`src/rtl/reg_select_decoder_5_to_32_if.sv`:
```
// reg_select_decoder_5_to_32_if: request handshake, sweep control and register enables between control unit and decoder
interface reg_select_decoder_5_to_32_if;
  logic sel_valid, sel_ready, sel_dir, sweep_start, sweep_busy, sweep_done, err_range;
  logic [4:0] sel_index;
  logic [31:0] r_in, r_out;
  modport master(
    output sel_valid, sel_index, sel_dir, sweep_start,
    input sel_ready, sweep_busy, sweep_done, err_range, r_in, r_out
  );
  modport slave(
    input sel_valid, sel_index, sel_dir, sweep_start,
    output sel_ready, sweep_busy, sweep_done, err_range, r_in, r_out
  );
endinterface

```
`src/rtl/reg_select_decoder_5_to_32.sv`:
```
// reg_select_decoder_5_to_32: register index to registered one-hot Rin/Rout enables, with Rin sweep sequencer
module reg_select_decoder_5_to_32 #(
  parameter int NUM_REGS = 32,
  parameter int PULSE_CYCLES = 1
) (
  input logic clock,
  input logic clear,
  reg_select_decoder_5_to_32_if.slave bus
);
  typedef enum logic [1:0] {IDLE, DRIVE, SWEEP, DONE} state_t;
  state_t state;
  logic [3:0] hold;
  logic [4:0] cnt;
  logic oor;
  logic [31:0] onehot;
  assign bus.sel_ready = state == IDLE && !bus.sweep_start && !clear;
  assign oor = 32'(bus.sel_index) >= NUM_REGS;
  assign onehot = 32'd1 << bus.sel_index;
  // control FSM; every output except sel_ready is a register, err/done default to single-cycle pulses
  always_ff @(posedge clock) begin
    if (clear) begin
      state <= IDLE;
      hold <= '0;
      cnt <= '0;
      bus.r_in <= '0;
      bus.r_out <= '0;
      bus.sweep_busy <= 1'b0;
      bus.sweep_done <= 1'b0;
      bus.err_range <= 1'b0;
    end else begin
      bus.err_range <= 1'b0;
      bus.sweep_done <= 1'b0;
      case (state)
        IDLE: begin
          if (bus.sweep_start) begin
            state <= SWEEP;
            cnt <= '0;
            bus.r_in <= 32'd1;
            bus.sweep_busy <= 1'b1;
          end else if (bus.sel_valid) begin
            if (oor) begin
              bus.err_range <= 1'b1;
            end else begin
              state <= DRIVE;
              hold <= 4'd1;
              bus.r_in <= bus.sel_dir ? onehot : '0;
              bus.r_out <= bus.sel_dir ? '0 : onehot;
            end
          end
        end
        DRIVE: begin
          if (hold == 4'(PULSE_CYCLES)) begin
            state <= IDLE;
            hold <= '0;
            bus.r_in <= '0;
            bus.r_out <= '0;
          end else begin
            hold <= hold + 4'd1;
          end
        end
        SWEEP: begin
          if (cnt == 5'(NUM_REGS - 1)) begin
            state <= DONE;
            cnt <= '0;
            bus.r_in <= '0;
            bus.sweep_busy <= 1'b0;
            bus.sweep_done <= 1'b1;
          end else begin
            cnt <= cnt + 5'd1;
            bus.r_in <= bus.r_in << 1;
          end
        end
        DONE: state <= IDLE;
      endcase
    end
  end
endmodule

```
`src/flat_wrapper.sv`:
```
// flat-port wrapper written by rule: the top's interface ports become plain ports
module reg_select_decoder_5_to_32_flat 
#(
  parameter int NUM_REGS = 32,
  parameter int PULSE_CYCLES = 1
)
  (clock, clear, bus_sel_valid, bus_sel_index, bus_sel_dir, bus_sweep_start, bus_sel_ready, bus_sweep_busy, bus_sweep_done, bus_err_range, bus_r_in, bus_r_out);
  reg_select_decoder_5_to_32_if bus_i ();
  input logic clock;
  input logic clear;
  input wire logic [$bits(bus_i.sel_valid)-1:0] bus_sel_valid;
  input wire logic [$bits(bus_i.sel_index)-1:0] bus_sel_index;
  input wire logic [$bits(bus_i.sel_dir)-1:0] bus_sel_dir;
  input wire logic [$bits(bus_i.sweep_start)-1:0] bus_sweep_start;
  output wire logic [$bits(bus_i.sel_ready)-1:0] bus_sel_ready;
  output wire logic [$bits(bus_i.sweep_busy)-1:0] bus_sweep_busy;
  output wire logic [$bits(bus_i.sweep_done)-1:0] bus_sweep_done;
  output wire logic [$bits(bus_i.err_range)-1:0] bus_err_range;
  output wire logic [$bits(bus_i.r_in)-1:0] bus_r_in;
  output wire logic [$bits(bus_i.r_out)-1:0] bus_r_out;
  assign bus_i.sel_valid = bus_sel_valid;
  assign bus_i.sel_index = bus_sel_index;
  assign bus_i.sel_dir = bus_sel_dir;
  assign bus_i.sweep_start = bus_sweep_start;
  assign bus_sel_ready = bus_i.sel_ready;
  assign bus_sweep_busy = bus_i.sweep_busy;
  assign bus_sweep_done = bus_i.sweep_done;
  assign bus_err_range = bus_i.err_range;
  assign bus_r_in = bus_i.r_in;
  assign bus_r_out = bus_i.r_out;
  reg_select_decoder_5_to_32 #(.NUM_REGS(NUM_REGS), .PULSE_CYCLES(PULSE_CYCLES)) u_core (.clock(clock), .clear(clear), .bus(bus_i));
endmodule
```
`config.mk`:
```
export PLATFORM = ihp-sg13g2
export DESIGN_NAME = reg_select_decoder_5_to_32_flat
export DESIGN_NICKNAME = d
export VERILOG_FILES = /design/src/rtl/reg_select_decoder_5_to_32_if.sv /design/src/rtl/reg_select_decoder_5_to_32.sv /design/src/flat_wrapper.sv
export SDC_FILE = /design/constraint.sdc
export NUM_CORES = 1
export LEC_CHECK = 0
export CORE_UTILIZATION = 59
export DETAILED_ROUTE_END_ITERATION = 12
export DONT_BUFFER_PORTS = 1
export GPL_ROUTABILITY_DRIVEN = 0
export HOLD_SLACK_MARGIN = 0.1
export PLACE_DENSITY = 0.85
export SYNTH_ARGS = -nofsm -noshare
export SYNTH_HDL_FRONTEND = slang
export SYNTH_SLANG_ARGS = --single-unit
```
`constraint.sdc`:
```
create_clock -name clock -period 3.6 [get_ports clock]
set_clock_uncertainty 0.2 [all_clocks]
set_input_delay 1.08 -clock clock [delete_from_list [all_inputs] [get_ports clock]]
set_output_delay 1.08 -clock clock [all_outputs]
set_load 0.1 [all_outputs]
```
## Yosys cells after proc, flatten, opt, wreduce, memory -nomap -nowiden

Cells that the tools add are included.

- Bits in registers: 77
- Latch bits: 0
- Bits in writable memories: 0
- ROM bits: 0
- Input bits: 10
- Output and inout port bits: 68
- Memories kept: 0

- Add/subtract/negate cells: 2
- Multipliers: 0
- Div/mod/pow operators: 0
- Magnitude comparators: 0
- Eq/ne operators: 11
- Shifts and indexed selects: 1
- Multiplexer cells: 26
- Bitwise gates (word level): 1
- Reduce and logical (&&, ||, !) cells: 15

Operators by type and width:

| operator | count |
|---|---|
| two-way mux 32 bit | 8 |
| case mux 32 bit (3 select lines) | 1 |
| case mux 32 bit (2 select lines) | 1 |
| left shift 1 x 5 -> 32 bit (first input constant) | 1 |
| two-way mux 4 bit | 3 |
| AND reduction 3 bit | 4 |
| two-way mux 5 bit | 2 |
| case mux 5 bit (2 select lines) | 1 |
| two-way mux 2 bit | 4 |
| case mux 2 bit (4 select lines) | 1 |
| case mux 4 bit (2 select lines) | 1 |
| inequality test 2 bit (second input constant) | 3 |
| adder 5 x 1 -> 5 bit (second input constant) | 1 |
| == test 5 bit (second input constant) | 1 |
| adder 4 x 1 -> 4 bit (second input constant) | 1 |
| == test 2 bit (second input constant) | 2 |
| == test 4 x 1 -> 1 bit (second input constant) | 1 |
| inequality test 2 x 1 -> 1 bit (second input constant) | 2 |
| AND reduction 4 bit | 1 |
| nonzero test 2 bit | 2 |
| two-way mux 1 bit | 3 |
| inequality test 3 bit (second input constant) | 1 |
| nonzero test 3 bit | 1 |
| == test 2 x 1 -> 1 bit (second input constant) | 1 |
| other kinds (7) | 9 |

## Depth between registers and ports, before layout

Gate-level depths: netlist of the first run.

- Depth after elaboration: 5
- Gate-level depth with buffers: 8
- Mapped depth without buffers: 4

## Worst setup path before layout of the first run

OpenSTA, ideal clock, no wires.

- Path kind: input -> output
- Start: input port bus_sweep_start
- End: output port bus_sel_ready
- Arrival: 1.710 ns
- Required time: 2.320 ns
- Path slack: 0.610 ns
- Stages: 3
- Buffers on the path: 1
- Cells stage by stage: buf_4 -> or4_1 -> inv_1

- Cells in the longest elaborated chain, start to end: 3

RTL lines:

| item | line | text |
|---|---|---|
| start: declaration | flat_wrapper.sv:14 | `input wire logic [$bits(bus_i.sweep_start)-1:0] bus_sweep_start;` |
| logical NOT 1 bit | reg_select_decoder_5_to_32.sv:16 | `assign bus.sel_ready = state == IDLE && !bus.sweep_start && !clear;` |
| logical AND 1 bit (2 in a row) | reg_select_decoder_5_to_32.sv:16 |  |
| end: declaration | flat_wrapper.sv:15 | `output wire logic [$bits(bus_i.sel_ready)-1:0] bus_sel_ready;` |

Every way passes these cells.

## Worst setup path after layout of the first run

Same ends and word-level chain as after synthesis.

==> metrics list, run 1 <==
- Core area: 12200 µm²
- Metal2 Use GR: 23.5%
* Most Used Layer, Global Route: Metal2
* Worst R2R End: u_core.bus.r_in[29]
* Maximum root-to-sink buffer count: 2
* Starting utilization of the core area: 60.4%
* Metal3 wire length: 5810 µm
* Count of maximum capacitance violations: 0
* Depth of the worst hold-timing path: 1
- The number of antenna diodes in the final layout is 0.
- Measured along the x axis, the die boundary spans 147 µm.
- Post-cts sizing count: 0
- The final layout contains 553 nets.
- Dividing total power by cell area gives a power density of 253 nW/µm².
* Primary FF master, synth: dfrbpq_1
- Placed wire-length estimate after detailed placement: 10600 µm
- After synthesis the netlist holds a flip-flop and latch count of 77.
- Number of max-fanout violations in the final report: 1
* CTS tree: built
- For this run, the number of Yosys warnings is 1.
- After layout, the minimum clock period comes to 2.94 ns.
- Static Leakage: 291 nW
- The first global-routing pass estimated 21500 µm of wire.
* Tapcell Cnt: 0
- Overall die height: 147 µm
- Critical path startpoint category: input port
- Number of buffers inserted by post-CTS setup repair: 0
- Headroom to the max-slew limit came out at 70.1%.
- Antenna violations before repair: 0
- Vias in the first global route: 3242
* Post-route DRC violation count: 0
- In the post-synthesis netlist, the biggest area contributors are dfrbpq_1, a221oi_1, o21ai_1.
- The mapped netlist covers 7340 µm².
* Rows: 29
- Sink of the worst hold path: u_core.hold[3]
* Category of cells accounting for the largest share of critical-path delay: buffers and inverters
- Detailed routing inserted a total of 3476 vias.
- Clock latency on the worst-skew pair: 0.33 ns
- Counting every sink on the clock net gives 77.
* Count of hold-fix buffers inserted at cts: 0
* Number of port buffers: 0
* Final count of negative-setup-slack endpoints: 0
* Largest net degree at the start of global routing: 45
- Setup repair after global routing left no endpoint under its margin.
- Worst-path cell chain: or4_1 -> inv_1
- In this run the clock root is driven by a buf_4.
* Average footprint of a synthesized cell: 16.3 µm²
- Summed over its instances, the top area cell type makes up 51.4% of the synthesized netlist area.
- DR WL Metal4: 681 µm
- The tightest min-delay check is of the register to register type.
* Endpoint kind of the worst setup timing path: output pin
- Arrival time of data at the critical path endpoint: 1.66 ns
- Via-per-instance ratio: 6.39
- Post-synthesis sequential area ratio: 51.4%
* Layout cell share with drive strength beyond 1: 4.96%
- Once detail routing completed, the nets flagged for antenna violations numbered 0.
* Routed WL: 13600 µm
* GRT Metal3 Usage: 13.4%
* Delay of the slowest cell on the worst path: 0.35 ns
- Routed wirelength normalized by instance count: 25.1 µm
- The worst register-to-register path has a setup slack of 1.56 ns.
- Length in cells of the worst reg-to-reg path: 9
- Total routing usage reported by global routing: 8.93%
- During I/O placement, the number of pins put on the boundary was 78.
- Violations in the final reports: fanout limit
* Iteration-0 DRC Markers: 245
* H-tree Lvls: 4
- The worst path meets setup with 0.657 ns of slack.
- Final hold violation count: 0
- The flow ran to the end, but the final reports show violations.
* Post-Synthesis Cells: 450
* Pre-CTS worst setup slack: 0.646 ns
- Dominant cell type by area after synthesis: dfrbpq_1
* Number of library cell types mapped by synthesis: 36
- The worst setup path is of the input port to output pin kind.
* Buf+Inv Stages, Crit Path: 1
- Period Utilization, post-route: 81.8%
- Clock-pin slew was measured on the worst setup and hold paths at 0.03 ns.
- Total routed wire length on the Metal2 layer: 7150 µm
- The worst register-to-register path begins at u_core.state[1].
- By instance count, the leading cell after synthesis is dfrbpq_1.
- VDD sags by at most 4300 µV.
- Area growth syn-to-layout: 10.4%
* Critical path required time: 2.32 ns
- Final number of max-transition violations: 0
* Peak fanout along the critical path: 11
- Most instantiated cells after synthesis: dfrbpq_1, inv_1, a221oi_1
* Hold Crit Start: u_core.hold[3]
- TritonCTS Buffers: 17
- GR Layer Usage Metal4: 0.108%
- For the pin with the worst max-slew slack, the measured transition is 0.748 ns.
* Worst-path cell with the longest stage delay: inv_1
- Max frequency: 0.340 GHz
- The pre-antenna-repair detailed-routing pass consisted of 5 iterations.
* Total gr overflow: 0
- After routing, the total negative slack on setup checks comes to 0 ns.
- The die covers 21500 µm².
how the worst max path moves through the flow:
stage	end	start	depth (start not counted)
global placement	bus_sel_ready	bus_sweep_start	2
CTS	bus_sel_ready	bus_sweep_start	2
global route	bus_sel_ready	bus_sweep_start	2
detailed placement	bus_sel_ready	bus_sweep_start	2
floorplan	bus_sel_ready	bus_sweep_start	3
finish	bus_sel_ready	bus_sweep_start	2
cells in the final DEF, fill, tap and decap left out, drive strengths merged, types with 6 or more instances in the layout:
cell type / synthesis / final
a221oi: 52 / 52
nor3: 25 / 25
tiehi: 1 / 77
inv: 72 / 75
buf: 36 / 52
nor2: 14 / 14
nand2b: 6 / 6
o21ai: 43 / 43
nand2: 49 / 49
dfrbpq: 77 / 77
nand3: 23 / 23
a21oi: 10 / 10
nor4: 13 / 13
area by class of cell:
cell class              count  area, µm²
repair buffers             35        254
flip-flops and latches     77       3770
clock inverters             3       16.3
clock buffers              17        392
tie cells                  78        566
fillers                   584       4060
inverters                  72        394
multi-input cells         262       2710
stage by stage:
| stage | area, µm² | hold slack [ns] | cells | util [%] | total power, mW |
|---|---|---|---|---|---|
| floorplan | 7890 | 0.0617 | 526 | - | 1.49 |
| global placement | 7690 | 0.0749 | 524 | 63.3 | 1.50 |
| detailed placement | 7690 | 0.0976 | 524 | 63.3 | 1.51 |
| CTS | 8100 | 0.108 | 544 | 66.6 | 2.06 |
| global route | 8100 | 0.140 | 544 | 66.6 | 2.12 |
| finish | 8100 | 0.105 | 544 | 66.6 | 2.05 |
power by group:
part | total, mW | internal (mW) | switching [mW]
logic | 0.150 | 0.0478 | 0.103
clock network | 0.556 | 0.337 | 0.219
registers | 1.35 | 1.21 | 0.139
total | 2.05 | 1.59 | 0.460
cell families after synthesis:
| family | Yosys count | share of synthesized area, % |
|---|---|---|
| AND/OR/NAND/NOR | 149 | 18.3 |
| buffers and inverters | 109 | 11.5 |
| AO/OA/AOI/OAI | 107 | 17.3 |
| flip-flops | 77 | 51.4 |
| XOR/XNOR | 4 | 0.791 |
| multiplexers | 2 | 0.495 |
| other | 2 | 0.198 |
state kept, by name (all words and copies together), names as in the netlist:
signal and flops:
u_core.bus.r_in 32, u_core.bus.r_out 32, u_core.cnt 5, u_core.hold 4, u_core.state 2, u_core.bus.sweep_busy 1, u_core.bus.sweep_done 1
per-layer routing:
layer   vias to the layer above  share of wire [%]
Metal1                     1744                  -
Metal2                     1580                 52
Metal3                      152                 43
Metal4                        0                5.0
Metal5                        -                  0
Power figures use the tool's default switching activity.
==> inputs of run 2 (changes only) <==
--- a/config.mk
+++ b/config.mk
@@ -5,6 +5,7 @@
 export SDC_FILE = /design/constraint.sdc
 export NUM_CORES = 1
 export LEC_CHECK = 0
+export ABC_AREA = 1
 export CORE_UTILIZATION = 59
 export DETAILED_ROUTE_END_ITERATION = 12
 export DONT_BUFFER_PORTS = 1
==> constraint.sdc (replaced) <==
create_clock -name clock -period 2.73 [get_ports clock]
set_clock_uncertainty 0.2 [all_clocks]
set_input_delay 0.819 -clock clock [delete_from_list [all_inputs] [get_ports clock]]
set_output_delay 0.819 -clock clock [all_outputs]
set_load 0.1 [all_outputs]
==> metrics list, run 2 <==
- The run finished, with violations left.
- Violations in the final reports: fanout limit
- Total power: 3.16 mW
- TritonCTS built the clock tree.
- Leaving out fill and tap cells, the most frequent cell in the layout is nand2_1.
- Category of cells accounting for the largest share of critical-path delay: buffers and inverters
- For this run, the share of the core covered by cells in the final layout is 68.6%.
- Dominant combinational cell family by area after synthesis: simple AND/OR/NAND/NOR gates
* Worst-path cell chain: nor4_2 -> buf_2
* Core area: 12400 µm²
- Largest net degree at the start of global routing: 18
- Pre-CTS worst setup slack: 0.536 ns
* Minimum clock period: 2.19 ns
- After global routing the overflow that remains totals 0.
- In this run the tightest slew margin relative to its limit is 81.0%.
- For this run, the top clock speed supported by timing is 0.456 GHz.
* Count of state elements after synthesis: 77
- The number of slew-limit violations in the final report was 0.
* Critical path startpoint category: input port
* Registers with the highest flip-flop counts: u_core.bus.r_in (32), u_core.bus.r_out (32), u_core.cnt (5)
- The via count of the first global-routing pass is 3544.
* Worst-path cell with the longest stage delay: buf_2
- The number of cells on the worst reg-to-reg path is 9.
* Placement Cell Area: 8110 µm²
* Via-per-instance ratio: 5.54
* RSZ-0062 raised after global routing: no
- Delay of the slowest cell on the worst path: 0.25 ns
* Xor and xnor fraction of the mapped netlist area: 0.189%
- In the synthesized netlist, the number of instances is 552.
- Top library cells by usage in the layout, fill and taps aside: nand2_1, nor2_1, dfrbpq_1, tiehi, inv_1
* Largest cells by area after synthesis: dfrbpq_1, nand2_1, nor2_1
* Clock Pin Slew Worst Setup and Hold Paths: 0.03 ns
* Period Utilization, post-route: 80.3%
- Antenna Nets Post-Route: 0
* Area growth syn-to-layout: 11.1%
- Static Leakage: 282 nW
- The synthesized design devotes to its leading area cell type 49.2% of total area.
- Net switching is 28.8% of the power.
* Share of cell area taken by muxes after synthesis: 0%
- For this run, the number of Yosys warnings is 1.
- Hold Crit Class: register to register
- At the end of the flow, the number of nets in the layout was 666.
* Peak fanout along the critical path: 5
- Dividing the detail-routed wire length by the instance count gives 22.8 µm.
- Master cell of the clock root buffer: buf_4
- After synthesis, the netlist uses 27 different library cells.
- Internal power contribution: 2.25 mW
- The most used flip-flop cell after synthesis is dfrbpq_1.
- Of the cells placed in the final design, the portion with a size suffix greater than 1 is 5.63%.
- Count of hold-fix buffers inserted at cts: 0
- The critical path in this run is classified as input port to output pin.
- Number of max-fanout violations in the final report: 1
* Routed WL: 15000 µm
- Maximum root-to-sink buffer count: 2
* Post-cts sizing count: 0
- After clock tree synthesis, the setup repair step added 0 buffers.
- The number of antenna violations at the first check in global routing was 0.
- During tapcell insertion the tool placed 0 well taps.
- Finished Layout Cells: 657
* Post-synthesis sequential area ratio: 49.2%
* Critical path required time: 1.71 ns
- Arrival time of data at the critical path endpoint: 1.17 ns
- Adding up every negative setup slack in the final design gives 0 ns.
* H-tree Lvls: 4
- Clock latency on the worst-skew pair: 0.33 ns
* Count of maximum capacitance violations: 0
* CTS sink count: 77
- The die is 149 µm tall.
- Along the worst hold path, the cell count comes to 2.
- Setup slack on the critical path of the routed design comes to 0.538 ns.
* Part of the power in combinational logic: 12.7%
* TritonCTS Buffers: 17
* Rows: 29
- Share of the synthesized area in compound gates (AO/OA/AOI/OAI): 5.32%
- Once detailed placement completed, the half-perimeter wirelength came to 12300 µm.
- The final route contains 3637 vias.
- Most frequent cell after synthesis: nand2_1
- In the routed design, unresolved DRC markers number 0.
* Levels on crit path: 2
* Boundary Pins: 78
- Tightest Pin Transition: 0.478 ns
- The final hold violation count is 0.
- After Yosys synthesis, and, or, nand and nor cells account for 35.7% of the synthesized area.
- Post-Synthesis Cell Area: 7670 µm²
- First-pass GRT wire length: 23000 µm
- Design Area, Final: 8520 µm²
* Number of port buffers: 0
- Placed insts: 637
* Switch Pwr: 912 µW
* Share of power burned in registers: 64.0%
- Iteration-0 DRC Markers: 250
- Hold is met by 0.110 ns.
- After filler insertion, the fill cell instance count of the layout stands at 606.
- The die is 149 µm wide.
- A synthesized cell averages 13.9 µm².
- For this configuration, the core starts out at a cell density of 61.7%.
- Dominant cell type by area after synthesis: dfrbpq_1
- Reg2Reg Setup Slack: 1.05 ns
- Buf+Inv Stages, Crit Path: 1
- Dividing total power by cell area gives a power density of 372 nW/µm².
- The clock network burns 23.3% of the power.
- Setup violations remaining at the end of the flow were counted as 0.
- 0 antenna diodes ended up in the layout.
- STA classifies the critical path endpoint as an output pin.
- Total routing usage reported by global routing: 9.38%
* Area enclosed by the die boundary: 22200 µm²
- For this run, the detailed router's first-pass iteration total came to 4.
- Peak supply drop: 4110 µV
- Most instantiated cells after synthesis: nand2_1, nor2_1, dfrbpq_1
[run 2: changes by cell type in the layout (fill, tap and decap cells not counted), sizes merged, moves of 5 or more]
cell | before | now
a221oi | 52 | 0
buf | 52 | 58
inv | 75 | 53
nand2 | 49 | 155
nand2b | 6 | 26
nand3 | 23 | 28
nor2 | 14 | 91
nor3 | 25 | 40
nor4 | 13 | 1
o21ai | 43 | 36
[run 2: final timing paths]
check / startpoint / end
hold / removal: u_core.hold[2] / u_core.hold[2]
hold reg to reg: u_core.hold[2] / u_core.hold[2]
setup reg to reg: u_core.state[0] / u_core.bus.r_in[20]
setup / recovery: bus_sweep_start / bus_sel_ready
[run 2: logic make-up after synthesis]
logic type / after synthesis
XOR/XNOR: 1
other: 2
flip-flops: 77
AO/OA/AOI/OAI: 45
buffers and inverters: 82
AND/OR/NAND/NOR: 345
[run 2: routing by layer]
layer / vias up / track usage [%] / wire (µm)
Metal1: 1910 / - / -
Metal2: 1596 / 23.4 / 7360
Metal3: 129 / 14.7 / 6690
Metal4: 2 / 0.457 / 924
Metal5: - / 0 / 11
[run 2: power groups by stage]
stage,logic (mW),clock network (mW),registers (mW)
floorplan,0.364,0,2.01
global placement,0.374,0,2.04
detailed placement,0.392,0,2.04
CTS,0.397,0.753,2.03
global route,0.453,0.798,2.04
finish,0.402,0.738,2.02
[run 2: layout make-up]
type                    instances  area, µm²  share of cell area (%)
clock buffers                  17        392                    4.60
multi-input cells             391       3170                    37.2
flip-flops and latches         77       3770                    44.3
repair buffers                 41        299                    3.52
tie cells                      78        566                    6.65
clock inverters                 3       16.3                   0.192
inverters                      50        301                    3.54
==> inputs of run 3 (changes only) <==
--- a/config.mk
+++ b/config.mk
@@ -6,12 +6,12 @@
 export NUM_CORES = 1
 export LEC_CHECK = 0
 export ABC_AREA = 1
-export CORE_UTILIZATION = 59
+export CORE_UTILIZATION = 56
 export DETAILED_ROUTE_END_ITERATION = 12
 export DONT_BUFFER_PORTS = 1
 export GPL_ROUTABILITY_DRIVEN = 0
 export HOLD_SLACK_MARGIN = 0.1
-export PLACE_DENSITY = 0.85
+export PLACE_DENSITY = 0.84
 export SYNTH_ARGS = -nofsm -noshare
 export SYNTH_HDL_FRONTEND = slang
 export SYNTH_SLANG_ARGS = --single-unit
==> constraint.sdc (replaced) <==
create_clock -name clock -period 1.8 [get_ports clock]
set_clock_uncertainty 0.2 [all_clocks]
set_input_delay 0.54 -clock clock [delete_from_list [all_inputs] [get_ports clock]]
set_output_delay 0.54 -clock clock [all_outputs]
set_load 0.1 [all_outputs]
==> metrics list, run 3 (synthesis gave the netlist of run 2 again) <==
- Hold Crit Start: u_core.cnt[1]
- Leaving out fill and tap cells, the most frequent cells in the layout are nand2_1, nor2_1, tiehi.
- The clock reaches the later pin of the worst-skew pair after 0.34 ns.
- For this design the static power due to leakage is 326 nW.
* TritonCTS Buffers: 17
- Nets: 674
* Sink of the worst hold path: u_core.cnt[1]
- Number of max-fanout violations in the final report: 1
- Setup slack on the worst reg-to-reg path comes out at 0.23 ns.
- For this configuration, the core starts out at a cell density of 58.0%.
- Total number of vias: 3649
- Total routing usage reported by global routing: 8.91%
* CTS sink count: 77
* Boundary Pins: 78
* Core area: 13200 µm²
* Vias in the first global route: 3619
- Final number of max-transition violations: 0
- The detailed router finished its first iteration with 200 violations.
- The die covers 23100 µm².
- Number of buffers inserted by post-CTS setup repair: 0
- Peak supply drop: 4560 µV
- Subtracting the final worst setup slack from the clock period gives 1.69 ns.
- Routed wirelength normalized by instance count: 22.3 µm
- Clock tree synthesis selected as its root buffer the cell buf_4.
- Headroom to the max-slew limit came out at 80.7%.
- Critical path required time: 1.06 ns
- Setup repair after global routing left no endpoint under its margin.
* Violations in the final reports: fanout limit
- Tightest Pin Transition: 0.483 ns
- The total overflow left after global routing is 0.
* Detailed Routing Iterations Pass 1: 4
* Antenna violations before repair: 0
- Global routing consumed, on the Metal4 layer, 0.353% of the routing resources.
* Clock Pin Slew Worst Setup and Hold Paths: 0.03 ns
* Peak fanout along the critical path: 6
- Number of port buffers: 0
* Layout cell share with drive strength beyond 1: 6.02%
* CTS tree: built
- Summed over all layers, the routed wires come to 14900 µm.
- Depth of the worst hold-timing path: 2
- Classification of the worst setup path: register to output pin
* Commonest non-fill, non-tap cell in the layout: nand2_1
- First-pass GRT wire length: 23300 µm
- The longest clock path from root to sink contains 2 buffers.
* Reg2reg start: u_core.hold[0]
* Final hold violation count: 0
- Final count of negative-setup-slack endpoints: 0
* Registers with the highest flip-flop counts: u_core.bus.r_in (32), u_core.bus.r_out (32), u_core.cnt (5)
- The count of nets left with antenna violations once routing finished came out at 0.
- Outcome: finished with violations
* Endpoint kind of the worst setup timing path: output pin
- STA classifies the critical path startpoint as a register.
- In this run the horizontal extent of the chip is 152 µm.
- Placed wire-length estimate after detailed placement: 12000 µm
- Period Utilization, post-route: 93.8%
- At the end of the flow the core is filled with cells to 65.0%.
- Hold Crit Class: register to register
- The design received a total of 0 well taps at floorplan.
* Largest net degree at the start of global routing: 18
- Post-route DRC violation count: 0
- For this design the ratio of total power to cell area is 559 nW/µm².
- Across the run, the number of max-cap violations was 0.
- Timing would allow up to 0.592 GHz.
- The worst register-to-register path has a depth of 10.
* Rows: 30
* Overall die height: 152 µm
* Total power: 4.81 mW
- Via-per-instance ratio: 5.49
- GRT Metal3 Usage: 14.3%
- Arrival time of data at the critical path endpoint: 0.95 ns
- Global routing used 22.0% of the available Metal2 tracks.
- In this run the cell area measured after placement is 8160 µm².
- Relative to the synthesized area, the layout overhead comes to 12.2%.
- The H-tree was split into 4 levels.
* Final antenna diode count: 0
- Design Area, Final: 8600 µm²
* Worst R2R End: u_core.bus.r_in[6]
* Most Used Layer, Global Route: Metal2
-- run 3: worst max-delay path by stage --
stage,from,to,slack [ns],depth (start not counted)
floorplan,clear,bus_sel_ready,-0.22,2
global placement,bus_sweep_start,u_core.bus.r_in[5],0.19,8
detailed placement,bus_sweep_start,u_core.bus.r_in[11],0.13,8
CTS,u_core.state[0],bus_sel_ready,0.04,2
global route,u_core.state[1],bus_sel_ready,0.06,2
finish,u_core.state[1],bus_sel_ready,0.11,2
-- run 3: through the flow --
stage / cells / setup WS, ns / hold slack, ns / TNS [ns]
2_1_floorplan: 628 / -0.220 / 0.0627 / -0.220
3_3_place_gp: 643 / 0.188 / 0.0762 / 0
3_5_place_dp: 643 / 0.131 / 0.0799 / 0
4_1_cts: 665 / 0.0387 / 0.114 / 0
5_1_grt: 665 / 0.0568 / 0.129 / 0
6_report: 665 / 0.111 / 0.112 / 0
-- run 3: worst max-delay path, stage by stage, from the launching register on --
cell	delay [ns]
dfrbpq_1	0.25
nor4_2	0.16
buf_4	0.20
-- run 3: power by group --
group          total [mW]  internal [mW]  switching (mW)
clock                1.12          0.675           0.443
sequential           3.07           2.52           0.547
combinational       0.620          0.226           0.394
-- run 3: repair_timing --
action                     4_1_cts  5_1_grt
gates resized for setup          0        1
setup endpoints to repair        0        1
hold endpoints to repair         5        0
hold buffers                     2        0
-- run 3: area by class of cell --
class | instances | area, µm²
clock inverter | 3 | 16.3
multi-input combinational | 391 | 3170
clock buffer | 17 | 392
sequential | 77 | 3770
fill | 672 | 4620
timing repair buffer | 49 | 385
tie | 78 | 566
inverter | 50 | 301
-- run 3: layer usage --
layer,share of wire (%),vias to the layer above,wire length [µm]
Metal1,-,1926,-
Metal2,50,1629,7490
Metal3,46,94,6840
Metal4,3.6,0,535
Metal5,0,-,0
